## src/rtl/apb_master_bridge.sv

```systemverilog
// APB requester: turns single valid/ready commands into IDLE->SETUP->ACCESS
// bus transfers toward slave 1, with a bounded wait and a one-cycle response pulse.
module apb_master_bridge #(
    parameter int ADDR_W  = 32,
    parameter int DATA_W  = 32,
    parameter int TIMEOUT = 16
) (
    input  logic              _PCLK,
    input  logic              _PRESET,
    input  logic              cmd_valid,
    output logic              cmd_ready,
    input  logic              cmd_write,
    input  logic [ADDR_W-1:0] cmd_addr,
    input  logic [DATA_W-1:0] cmd_wdata,
    output logic              rsp_valid,
    output logic [DATA_W-1:0] rsp_rdata,
    output logic              rsp_err,
    output logic              rsp_timeout,
    output logic              _PSEL1,
    output logic              _PENABLE,
    output logic              _PWRITE,
    output logic [ADDR_W-1:0] _PADDR,
    output logic [DATA_W-1:0] _PWDATA,
    input  logic [DATA_W-1:0] _PRDATA,
    input  logic              _PREADY,
    input  logic              _PSLVERR
);

    localparam int CNT_W = (TIMEOUT > 2) ? $clog2(TIMEOUT) : 1;

    typedef enum logic [1:0] {IDLE, SETUP, ACCESS} state_t;

    state_t             state_q, state_d;
    logic [CNT_W-1:0]   wait_q, wait_d;
    logic               psel_q, penable_q, pwrite_q;
    logic [ADDR_W-1:0]  paddr_q;
    logic [DATA_W-1:0]  pwdata_q;
    logic               rsp_valid_q, rsp_err_q, rsp_timeout_q;
    logic [DATA_W-1:0]  rsp_rdata_q;
    logic               at_limit, complete, abort_xfer, accept;

    always_comb begin
        state_d    = state_q;
        wait_d     = wait_q;
        cmd_ready  = 1'b0;
        at_limit   = (TIMEOUT > 0) && (wait_q == CNT_W'(TIMEOUT - 1));
        complete   = (state_q == ACCESS) && _PREADY;
        // A ready slave on the limit edge still completes normally.
        abort_xfer = (state_q == ACCESS) && !_PREADY && at_limit;

        case (state_q)
            IDLE:    cmd_ready = 1'b1;
            ACCESS:  cmd_ready = _PREADY;
            default: cmd_ready = 1'b0;
        endcase
        if (_PRESET) cmd_ready = 1'b0;
        accept = cmd_valid && cmd_ready;

        case (state_q)
            IDLE: begin
                if (accept) state_d = SETUP;
            end
            SETUP: begin
                state_d = ACCESS;
                wait_d  = '0;
            end
            ACCESS: begin
                if (complete)        state_d = accept ? SETUP : IDLE;
                else if (abort_xfer) state_d = IDLE;
                else if (TIMEOUT > 0) wait_d = wait_q + 1'b1;
            end
            default: state_d = IDLE;
        endcase
    end

    always_ff @(posedge _PCLK) begin
        if (_PRESET) begin
            state_q       <= IDLE;
            wait_q        <= '0;
            psel_q        <= 1'b0;
            penable_q     <= 1'b0;
            pwrite_q      <= 1'b0;
            paddr_q       <= '0;
            pwdata_q      <= '0;
            rsp_valid_q   <= 1'b0;
            rsp_err_q     <= 1'b0;
            rsp_timeout_q <= 1'b0;
            rsp_rdata_q   <= '0;
        end else begin
            state_q     <= state_d;
            wait_q      <= wait_d;
            psel_q      <= (state_d != IDLE);
            penable_q   <= (state_d == ACCESS);
            rsp_valid_q <= complete || abort_xfer;
            if (accept) begin
                pwrite_q <= cmd_write;
                paddr_q  <= cmd_addr;
                pwdata_q <= cmd_wdata;
            end
            // pwrite_q still holds the finishing transfer's direction here.
            if (complete) begin
                rsp_err_q     <= _PSLVERR;
                rsp_timeout_q <= 1'b0;
                if (!pwrite_q) rsp_rdata_q <= _PRDATA;
            end else if (abort_xfer) begin
                rsp_err_q     <= 1'b1;
                rsp_timeout_q <= 1'b1;
                rsp_rdata_q   <= '0;
            end
        end
    end

    assign _PSEL1      = psel_q;
    assign _PENABLE    = penable_q;
    assign _PWRITE     = pwrite_q;
    assign _PADDR      = paddr_q;
    assign _PWDATA     = pwdata_q;
    assign rsp_valid   = rsp_valid_q;
    assign rsp_err     = rsp_err_q;
    assign rsp_timeout = rsp_timeout_q;
    assign rsp_rdata   = rsp_rdata_q;

endmodule
```

## config.mk

```make
export PLATFORM = asap7
export DESIGN_NAME = apb_master_bridge
export DESIGN_NICKNAME = d
export VERILOG_FILES = /design/src/rtl/apb_master_bridge.sv
export SDC_FILE = /design/constraint.sdc
export NUM_CORES = 1
export LEC_CHECK = 0
export BUFFER_PORTS_ARGS = -buffer_cell BUFx3_ASAP7_75t_R
export CAP_MARGIN = 20
export CORE_UTILIZATION = 48
export CORNER = TC
export DETAILED_ROUTE_END_ITERATION = 10
export PLACE_DENSITY = 0.81
export SLEW_MARGIN = 15
export SYNTH_ARGS = -nofsm -noshare
export SYNTH_HDL_FRONTEND = slang
export SYNTH_SLANG_ARGS = --single-unit
```

## constraint.sdc

```tcl
# times in ps, capacitances in fF
create_clock -name _PCLK -period 340 [get_ports _PCLK]
set_input_delay 51 -clock _PCLK [delete_from_list [all_inputs] [get_ports _PCLK]]
set_output_delay 51 -clock _PCLK [all_outputs]
set_load 2 [all_outputs]
```

# Yosys cells after proc, flatten, opt, wreduce, memory -nomap -nowiden
# Index checks and enable logic that the tools add are counted.
# word_totals
out_inout_bits	103
elab_cells	47
reg_bits	108
# op_classes
add_sub_neg	1
eq_ne	7
n_mux	15
n_reduce_logical	13
# op_table
cell	count
two-way mux 32 bit	3
two-way mux 4 bit	2
one-hot mux 4 bit (2 select lines)	1
two-way mux 2 bit	3
!= test 2 bit, second input constant	3
one-hot mux 2 bit (3 select lines)	1
nonzero test 2 bit	3
adder 4 x 1 -> 4 bit, second input constant	1
== test 2 bit, second input constant	2
== test 4 bit, second input constant	1
logical AND 1 bit	4
two-way mux 1 bit	4
AND reduction 3 bit	1
== test 2 x 1 -> 1 bit, second input constant	1
logical NOT 2 bit	1
one-hot mux 1 bit (2 select lines)	1
AND reduction 2 bit	1
OR reduction 2 bit	1
logical NOT 1 bit	1
logical OR 1 bit	1

# Logic depth before layout (Yosys ltp)
# Gate-level depths: netlist of the first run.
# logic_depth
depth_word	8
depth_mapped	7
mapped_depth_nobuf	4

# Least setup slack after synthesis of the first run
# OpenSTA, ideal clock, no wires.
# synth_timing
path_type	reg-to-reg
start	register wait_q[1]
end	register rsp_rdata_q[10], in the netlist rsp_rdata[10]
period_less_slack_ps	252.6
setup_slack_ps	87.4
t_required_ps	334.2
n_path_buf	1
t_arrival_ps	246.8
stages_incl_launch_ff	6
setup_ps	5.8
cell_sequence	DFFHQNx1 OR3x1 OR5x1 AND3x2 BUFx6f AO22x2
# synth_via
elab_chain_len	4
# synth_lines
element	line	source
start, declared	34	logic [CNT_W-1:0] wait_q, wait_d;
start signal, assigned	91	wait_q <= wait_d;
== test 4 bit	46	at_limit = (TIMEOUT > 0) && (wait_q == CNT_W'(TIMEOUT - 1));
logical AND 1 bit	49	abort_xfer = (state_q == ACCESS) && !_PREADY && at_limit;
nonzero test 2 bit (no line)	--	
AND reduction 2 bit (no line)	--	
end signal, assigned	104	if (!pwrite_q) rsp_rdata_q <= _PRDATA;
end, declared	39	logic [DATA_W-1:0] rsp_rdata_q;
# Every way passes these cells.
# A chain may end at the register's enable or synchronous reset.

# Final worst setup path of the first run
# layout_timing
start	register wait_q[1]
end	register rsp_rdata_q[9], in the netlist rsp_rdata[9]
# The elaborated chain is that of the path after synthesis.

==> impl_results.md, run 1 <==
* Pre-CTS setup slack at 57.47 ps
* Tot Pwr at 0.0007380 W
* Vias in the first global route at 4,903
* Filler cells at 534
* Vias/cell at 6.253
* Slowest-stage cell, CP: DFFHQNx1
* Final TNS setup at 0 ps
* Syn_nets at 545
* Cells after Synth at 443
* H-tree depth at 3
* CP Capture Type: flip-flop
* Skew-Pair Late Insertion Delay at 65 ps
* Commonest non-fill, non-tap cell in the layout: BUFx3
* Share of cells above drive strength 1 at 49.53%
* Beginning of the worst hold path: _PSLVERR
* RSZ-0062 raised after global routing: false
* Post-layout util at 71.91%
* Largest family of logic cells by synthesized area: compound AO/OA/AOI/OAI gates
* Netlist cell types at 25
* PwrDens at 8669 nW/um^2
* Worst Path Arrival at 352 ps
* Initial core utilization at 49.13%
* Routed Antenna Nets at 0
* Leakage at 85.82 nW
* Hold depth at 2
* Area share of fa/ha/maj cells after synthesis at 0%
* Drt total wl at 1.508 mm
* Clk buf depth at 2
* Post-CTS setup buffers at 0
* Final Skew at 4.250 ps
* First-pass GRT wire length at 2.312 mm
* Worst-path clk slew at 28 ps
* Asr flop ratio synth at 0%
* Diodes inserted at 0
* Die Area at 169.2 um^2
* GRT Overall Usage at 10.66%
* Tcrit/Tclk final at 85.12%
* Actual slew at the worst max-slew pin at 135.6 ps
* Data required time of the worst path at 402 ps
* CTS Hold Bufs at 84
* CTS tree: built
* Yosys warns at 1
* Slew Viols, Final at 0
* Grt ovf at 0
* Worst reg2reg setup slack at 51 ps
* Residual DRC count at 0
* Register area share after synthesis at 53.65%
* Nets at 836
* Setup-failing EPs final at 0
* R2R depth at 4
* Port Buffer Count at 204
* Post-CTS Resized at 0
* Num CTS Buffers at 9
* Final worst path period need at 289.4 ps
* Flops & latches, synth at 107
* DIE WIDTH at 13.01 um
* Final setup margin at 50.58 ps
* Average wire per cell in the routed design at 1.846 um
* Max Clock Freq at 3.455 GHz
* Iteration-0 DRC Markers at 126
* Post-synthesis simple-gate area fraction at 13.66%
* Worst Setup Path Type: reg -> reg
* Worst r2r src: wait_q[1]$_SDFFE_PP0P_
* Core Area at 118.4 um^2
* Rel. slew slack at 57.64%
* Via count at 5,109
* Avg Synthesized Cell Area at 0.1313 um^2
* Worst hold path type: in -> reg
* I/O pin cnt at 205
* Clock root cell: BUFx4
* Xor and xnor fraction of the mapped netlist area at 0%
* Hold Path Sink: rsp_err$_SDFFE_PP0P_
* Worst path max stage delay at 75 ps
* Commonest cells after routing, fill and taps aside: BUFx3 (211), INVx1 (107), DFFHQNx1 (107)
* Synth Cell Area at 58.16 um^2
* Site Rows at 40
* Maximum vdd ir drop at 0.006561 V
* Startpoint Class: flip-flop
* Run status: finished, final reports clean
* Prevailing post-synth register cell: DFFHQNx1
* Layout Area Growth over Synthesis at 46.38%
* Final HPWL DP at 1.011 mm
* WHS at 13.74 ps
* CP Cell Sequence: OR3x1 > OR5x1 > AND3x2 > AO22x2
* Max Cap Violations at 0
* Chip height at 13.01 um
* Final-report hold violation count at 0
* Pin count of the biggest net entering global routing at 49
* RePlAce Congestion at 0.5541
* R2R Path End: rsp_rdata[9]$_SDFFE_PP0P_
* Post-synthesis compound-gate area fraction at 20.11%
* Pre-antenna DRT Iters at 3
* Clock sinks at 107
* Peak fanout along the critical path at 32
[per-layer routing]
layer	GRT usage, %	wire (um)	vias to the layer above
M7	0	0	-
M6	0	0	0
M5	4.894	84	2
M4	6.628	237	99
M3	19.91	671	403
M2	21.43	514	2594
M1	-	-	2011
[cells in the mapped netlist, types with 2 or more instances]
cell      number  area, um^2
AND3x1        65       5.686
INVx1        108       4.724
BUFx3          4      0.3499
AO22x2        30       4.374
AO21x1        66       5.774
OR3x1          4      0.3499
AND2x2         2      0.1750
OA21x2         2      0.2041
OAI21x1        3      0.3499
DFFHQNx1     107       31.20
NOR2x1         5      0.4374
BUFx2         22       1.604
BUFx6f         4      0.5832
OA211x2        4      0.4666
AND4x1         3      0.3062
AO22x1         2      0.2624
OR4x1          4      0.4082
[power by group]
| part | total, W | switching [W] | internal [W] |
|---|---|---|---|
| clock network | 0.000182 | 0.000113 | 0.0000686 |
| logic | 0.000152 | 0.0000674 | 0.0000850 |
| registers | 0.000404 | 0.00000648 | 0.000397 |
[critical path: cells and delay by family, from the launching register on]
family,cells,cell delay [ps]
compound gates,1,41
simple gates,3,166
flops,1,75
[registers in the layout (all words and copies together) (netlist names)]
register	cells
_PWDATA	32
_PSEL1	1
rsp_err	1
wait_q	4
rsp_rdata	32
rsp_valid	1
_PWRITE	1
state_q	2
rsp_timeout	1
_PADDR	32
[final cells by class]
cell class              count  area, um^2  share of cell area (%)
clock inverters             2      0.1458                  0.1713
repair buffers            310       25.75                   30.24
clock buffers              12       1.268                   1.490
well taps                  80       2.333                   2.740
multi-input cells         197       19.64                   23.07
inverters                 109       4.797                   5.635
flip-flops and latches    107       31.20                   36.65
[per-stage QoR]
step           std cells  cell area, um^2
2_1_floorplan        443            58.16
3_3_place_gp         705            76.57
3_5_place_dp         705            76.57
4_1_cts              803            84.11
5_1_grt              817            85.13
6_report             817            85.13
[worst max-delay path by stage]
stage / startpoint / endpoint / cells after the start
after floorplan: wait_q[1]$_SDFFE_PP0P_ / rsp_rdata[10]$_SDFFE_PP0P_ / 5
final: wait_q[1]$_SDFFE_PP0P_ / rsp_rdata[9]$_SDFFE_PP0P_ / 4
after detailed placement: wait_q[1]$_SDFFE_PP0P_ / rsp_rdata[9]$_SDFFE_PP0P_ / 4
after CTS: wait_q[1]$_SDFFE_PP0P_ / rsp_rdata[4]$_SDFFE_PP0P_ / 4
after global placement: wait_q[1]$_SDFFE_PP0P_ / rsp_rdata[9]$_SDFFE_PP0P_ / 4
after global routing: wait_q[1]$_SDFFE_PP0P_ / rsp_rdata[9]$_SDFFE_PP0P_ / 4
[cell families after synthesis]
kind of cell	Yosys count
AOI/OAI and AO/OA	109
buffers and inverters	139
DFF	107
and+or+nand+nor	88
(Power assumes the default switching activity.)
==> inputs of run 2 (changes only) <==
--- a/config.mk
+++ b/config.mk
@@ -13,2 +13,3 @@
 export PLACE_DENSITY = 0.81
+export SETUP_SLACK_MARGIN = 50.0
 export SLEW_MARGIN = 15
==> constraint.sdc (replaced) <==
# times in ps, capacitances in fF
create_clock -name _PCLK -period 340 [get_ports _PCLK]
set_input_delay 68 -clock _PCLK [delete_from_list [all_inputs] [get_ports _PCLK]]
set_output_delay 68 -clock _PCLK [all_outputs]
set_load 2 [all_outputs]
==> run 2 against run 1 <==
Net effect:
- critical path depth rose by 1
- worst hold slack improved by 2.4 ps
- setup slack better by 7.5 ps
- clock power is 13% higher
- routed wire length decreased by 13%
- count of clock-buffer cells in the layout grew 3
- utilization down 5.7 points
==> impl_results.md, run 2 (same netlist as run 1, synthesis figures left out) <==
* Drt total wl at 1.312 mm (-13%)
* Data required time of the worst path at 404 ps (about the same)
* Worst hold path type: in -> reg
* Skew-Pair Late Insertion Delay at 65 ps (about the same)
* Filler cells at 608 (+14%)
* Share of cells above drive strength 1 at 41.69% (-7.8 points)
* DIE WIDTH at 13.01 um (unchanged)
* Pre-antenna DRT Iters at 4 (+1)
* Run status: finished, final reports clean
* Die Area at 169.2 um^2 (unchanged)
* Final HPWL DP at 977.1 um (-3.4%)
* RePlAce Congestion at 0.5461 (-1.4%)
* Final worst path period need at 281.9 ps (-7.506 ps)
* H-tree depth at 3 (unchanged)
* Actual slew at the worst max-slew pin at 114.0 ps (-21.57 ps)
* Port Buffer Count at 204 (unchanged)
* Startpoint Class: flip-flop
* Cells after DPL at 703 (-0.28%)
* CP startpoint: state_q[1]$_SDFF_PP0_
* Leakage at 79.82 nW (-7.0%)
* Worst r2r src: state_q[1]$_SDFF_PP0_
* Post-CTS setup buffers at 0 (unchanged)
* Iteration-0 DRC Markers at 86 (-32%)
* First-pass GRT wire length at 2.042 mm (-12%)
* Site Rows at 40 (unchanged)
* Slowest-stage cell, CP: DFFHQNx1
* I/O pin cnt at 205 (unchanged)
* Vias in the first global route at 4,346 (-11%)
* Storage element area at 31.20 um^2 (unchanged)
* Family with the most delay on the worst path: simple AND/OR/NAND/NOR gates
* Clock sinks at 107 (unchanged)
* Tcrit/Tclk final at 82.92% (-2.2 points)
* Fin cells at 718 (-12%)
* Commonest non-fill, non-tap cell in the layout: BUFx3
* Residual DRC count at 0 (unchanged)
* GRT Overall Usage at 9.381% (-1.3 points)
* Pin count of the biggest net entering global routing at 72 (+47%)
* Clk buf depth at 2 (unchanged)
* CP Capture Type: flip-flop
* Post-CTS Resized at 1 (+1)
* Grt ovf at 0 (unchanged)
* Routed Antenna Nets at 0 (unchanged)
* Max Cap Violations at 0 (unchanged)
* Crit path buf inv count at 1 (+1)
* Num CTS Buffers at 9 (unchanged)
* Maximum vdd ir drop at 0.006026 V (-8.2%)
* Max Clock Freq at 3.547 GHz (+2.7%)
* WHS at 16.15 ps (+2.403 ps)
* Nets at 736 (-12%)
* Worst path max stage delay at 82 ps (+7 ps)
* Diodes inserted at 0 (unchanged)
* Clock root cell: BUFx4
* Commonest cells after routing, fill and taps aside: BUFx3 (206), INVx1 (107), DFFHQNx1 (107)
* Beginning of the worst hold path: _PRDATA[1]
* Chip height at 13.01 um (unchanged)
* Layout Area Growth over Synthesis at 34.79%
* Vias/cell at 6.308 (+0.87%)
* Rel. slew slack at 64.38% (+6.7 points)
* Core Area at 118.4 um^2 (unchanged)
* RSZ-0062 raised after global routing: false
* Multi-input gate area at 19.74 um^2 (+0.52%)
* Average wire per cell in the routed design at 1.827 um (-1.0%)
* Final-report hold violation count at 0 (unchanged)
* Via count at 4,529 (-11%)
* Worst Path Arrival at 345 ps (-6 ps)
* Peak fanout along the critical path at 66 (+110%)
* Worst Setup Path Type: reg -> reg
* CTS Hold Bufs at 0 (-100%)
* CP Cell Sequence: NOR2x1 > OR4x1 > BUFx5 > AND3x1 > AO21x1
* PwrDens at 9435 nW/um^2 (+8.8%)
* Worst-path clk slew at 29 ps (about the same)
* Final TNS setup at 0 ps (unchanged)
* Slew Viols, Final at 0 (unchanged)
* Initial core utilization at 49.13% (unchanged)
* Setup-failing EPs final at 0 (unchanged)
* CTS tree: built
* Final Skew at 4.083 ps (-0.1671 ps)
## run 2: area by class of cell
cell class | count | share of cell area [%]
inverters | 109 | 6.119
well taps | 80 | 2.976
multi-input cells | 197 | 25.18
repair buffers | 210 | 23.69
flip-flops and latches | 107 | 39.80
clock buffers | 15 | 2.232
## run 2: worst paths after layout
check                                to  slack, ps  depth (start not counted)
max              _PADDR[3]$_SDFFE_PP0P_         58                          5
min           rsp_rdata[1]$_SDFFE_PP0P_         16                          2
max reg2reg      _PADDR[3]$_SDFFE_PP0P_         58                          5
min reg2reg  rsp_rdata[22]$_SDFFE_PP0P_         66                          2
## run 2: per-stage QoR
stage / power [W] / instance area (um^2) / worst slack (ps) / utilization, %
after floorplan: 0.0004897 / 58.16 / 76.29 / -
after global routing: 0.0007608 / 78.40 / 51.91 / 66.22
after detailed placement: 0.0005502 / 76.52 / 29.06 / 64.63
after CTS: 0.0007434 / 78.28 / 52.29 / 66.12
final: 0.0007397 / 78.40 / 58.08 / 66.22
after global placement: 0.0005491 / 76.52 / 33.11 / 64.63
## run 2: power breakdown
group | internal [W] | leakage (nW) | switching (W) | total (W)
clock network | 0.0000914 | 2.17 | 0.000114 | 0.000205
registers | 0.000397 | 23.9 | 0.00000619 | 0.000403
logic | 0.0000709 | 53.8 | 0.0000600 | 0.000131
## run 2: worst register-to-register path, stage by stage, from the launching register on
cell and delay (ps):
DFFHQNx1 82, NOR2x1 23, OR4x1 46, BUFx5 54
AND3x1 53, AO21x1 23
## run 2: layer usage
metal / GRT usage [%] / wire length [um] / part of all wire [%] / vias up
M1: - / - / - / 1812
M7: 0 / 0 / 0 / -
M6: 0 / 0 / 0 / 0
M5: 4.325 / 75 / 5.7 / 2
M2: 21.12 / 497 / 38 / 2244
M3: 15.11 / 515 / 39 / 377
M4: 6.557 / 223 / 17 / 94
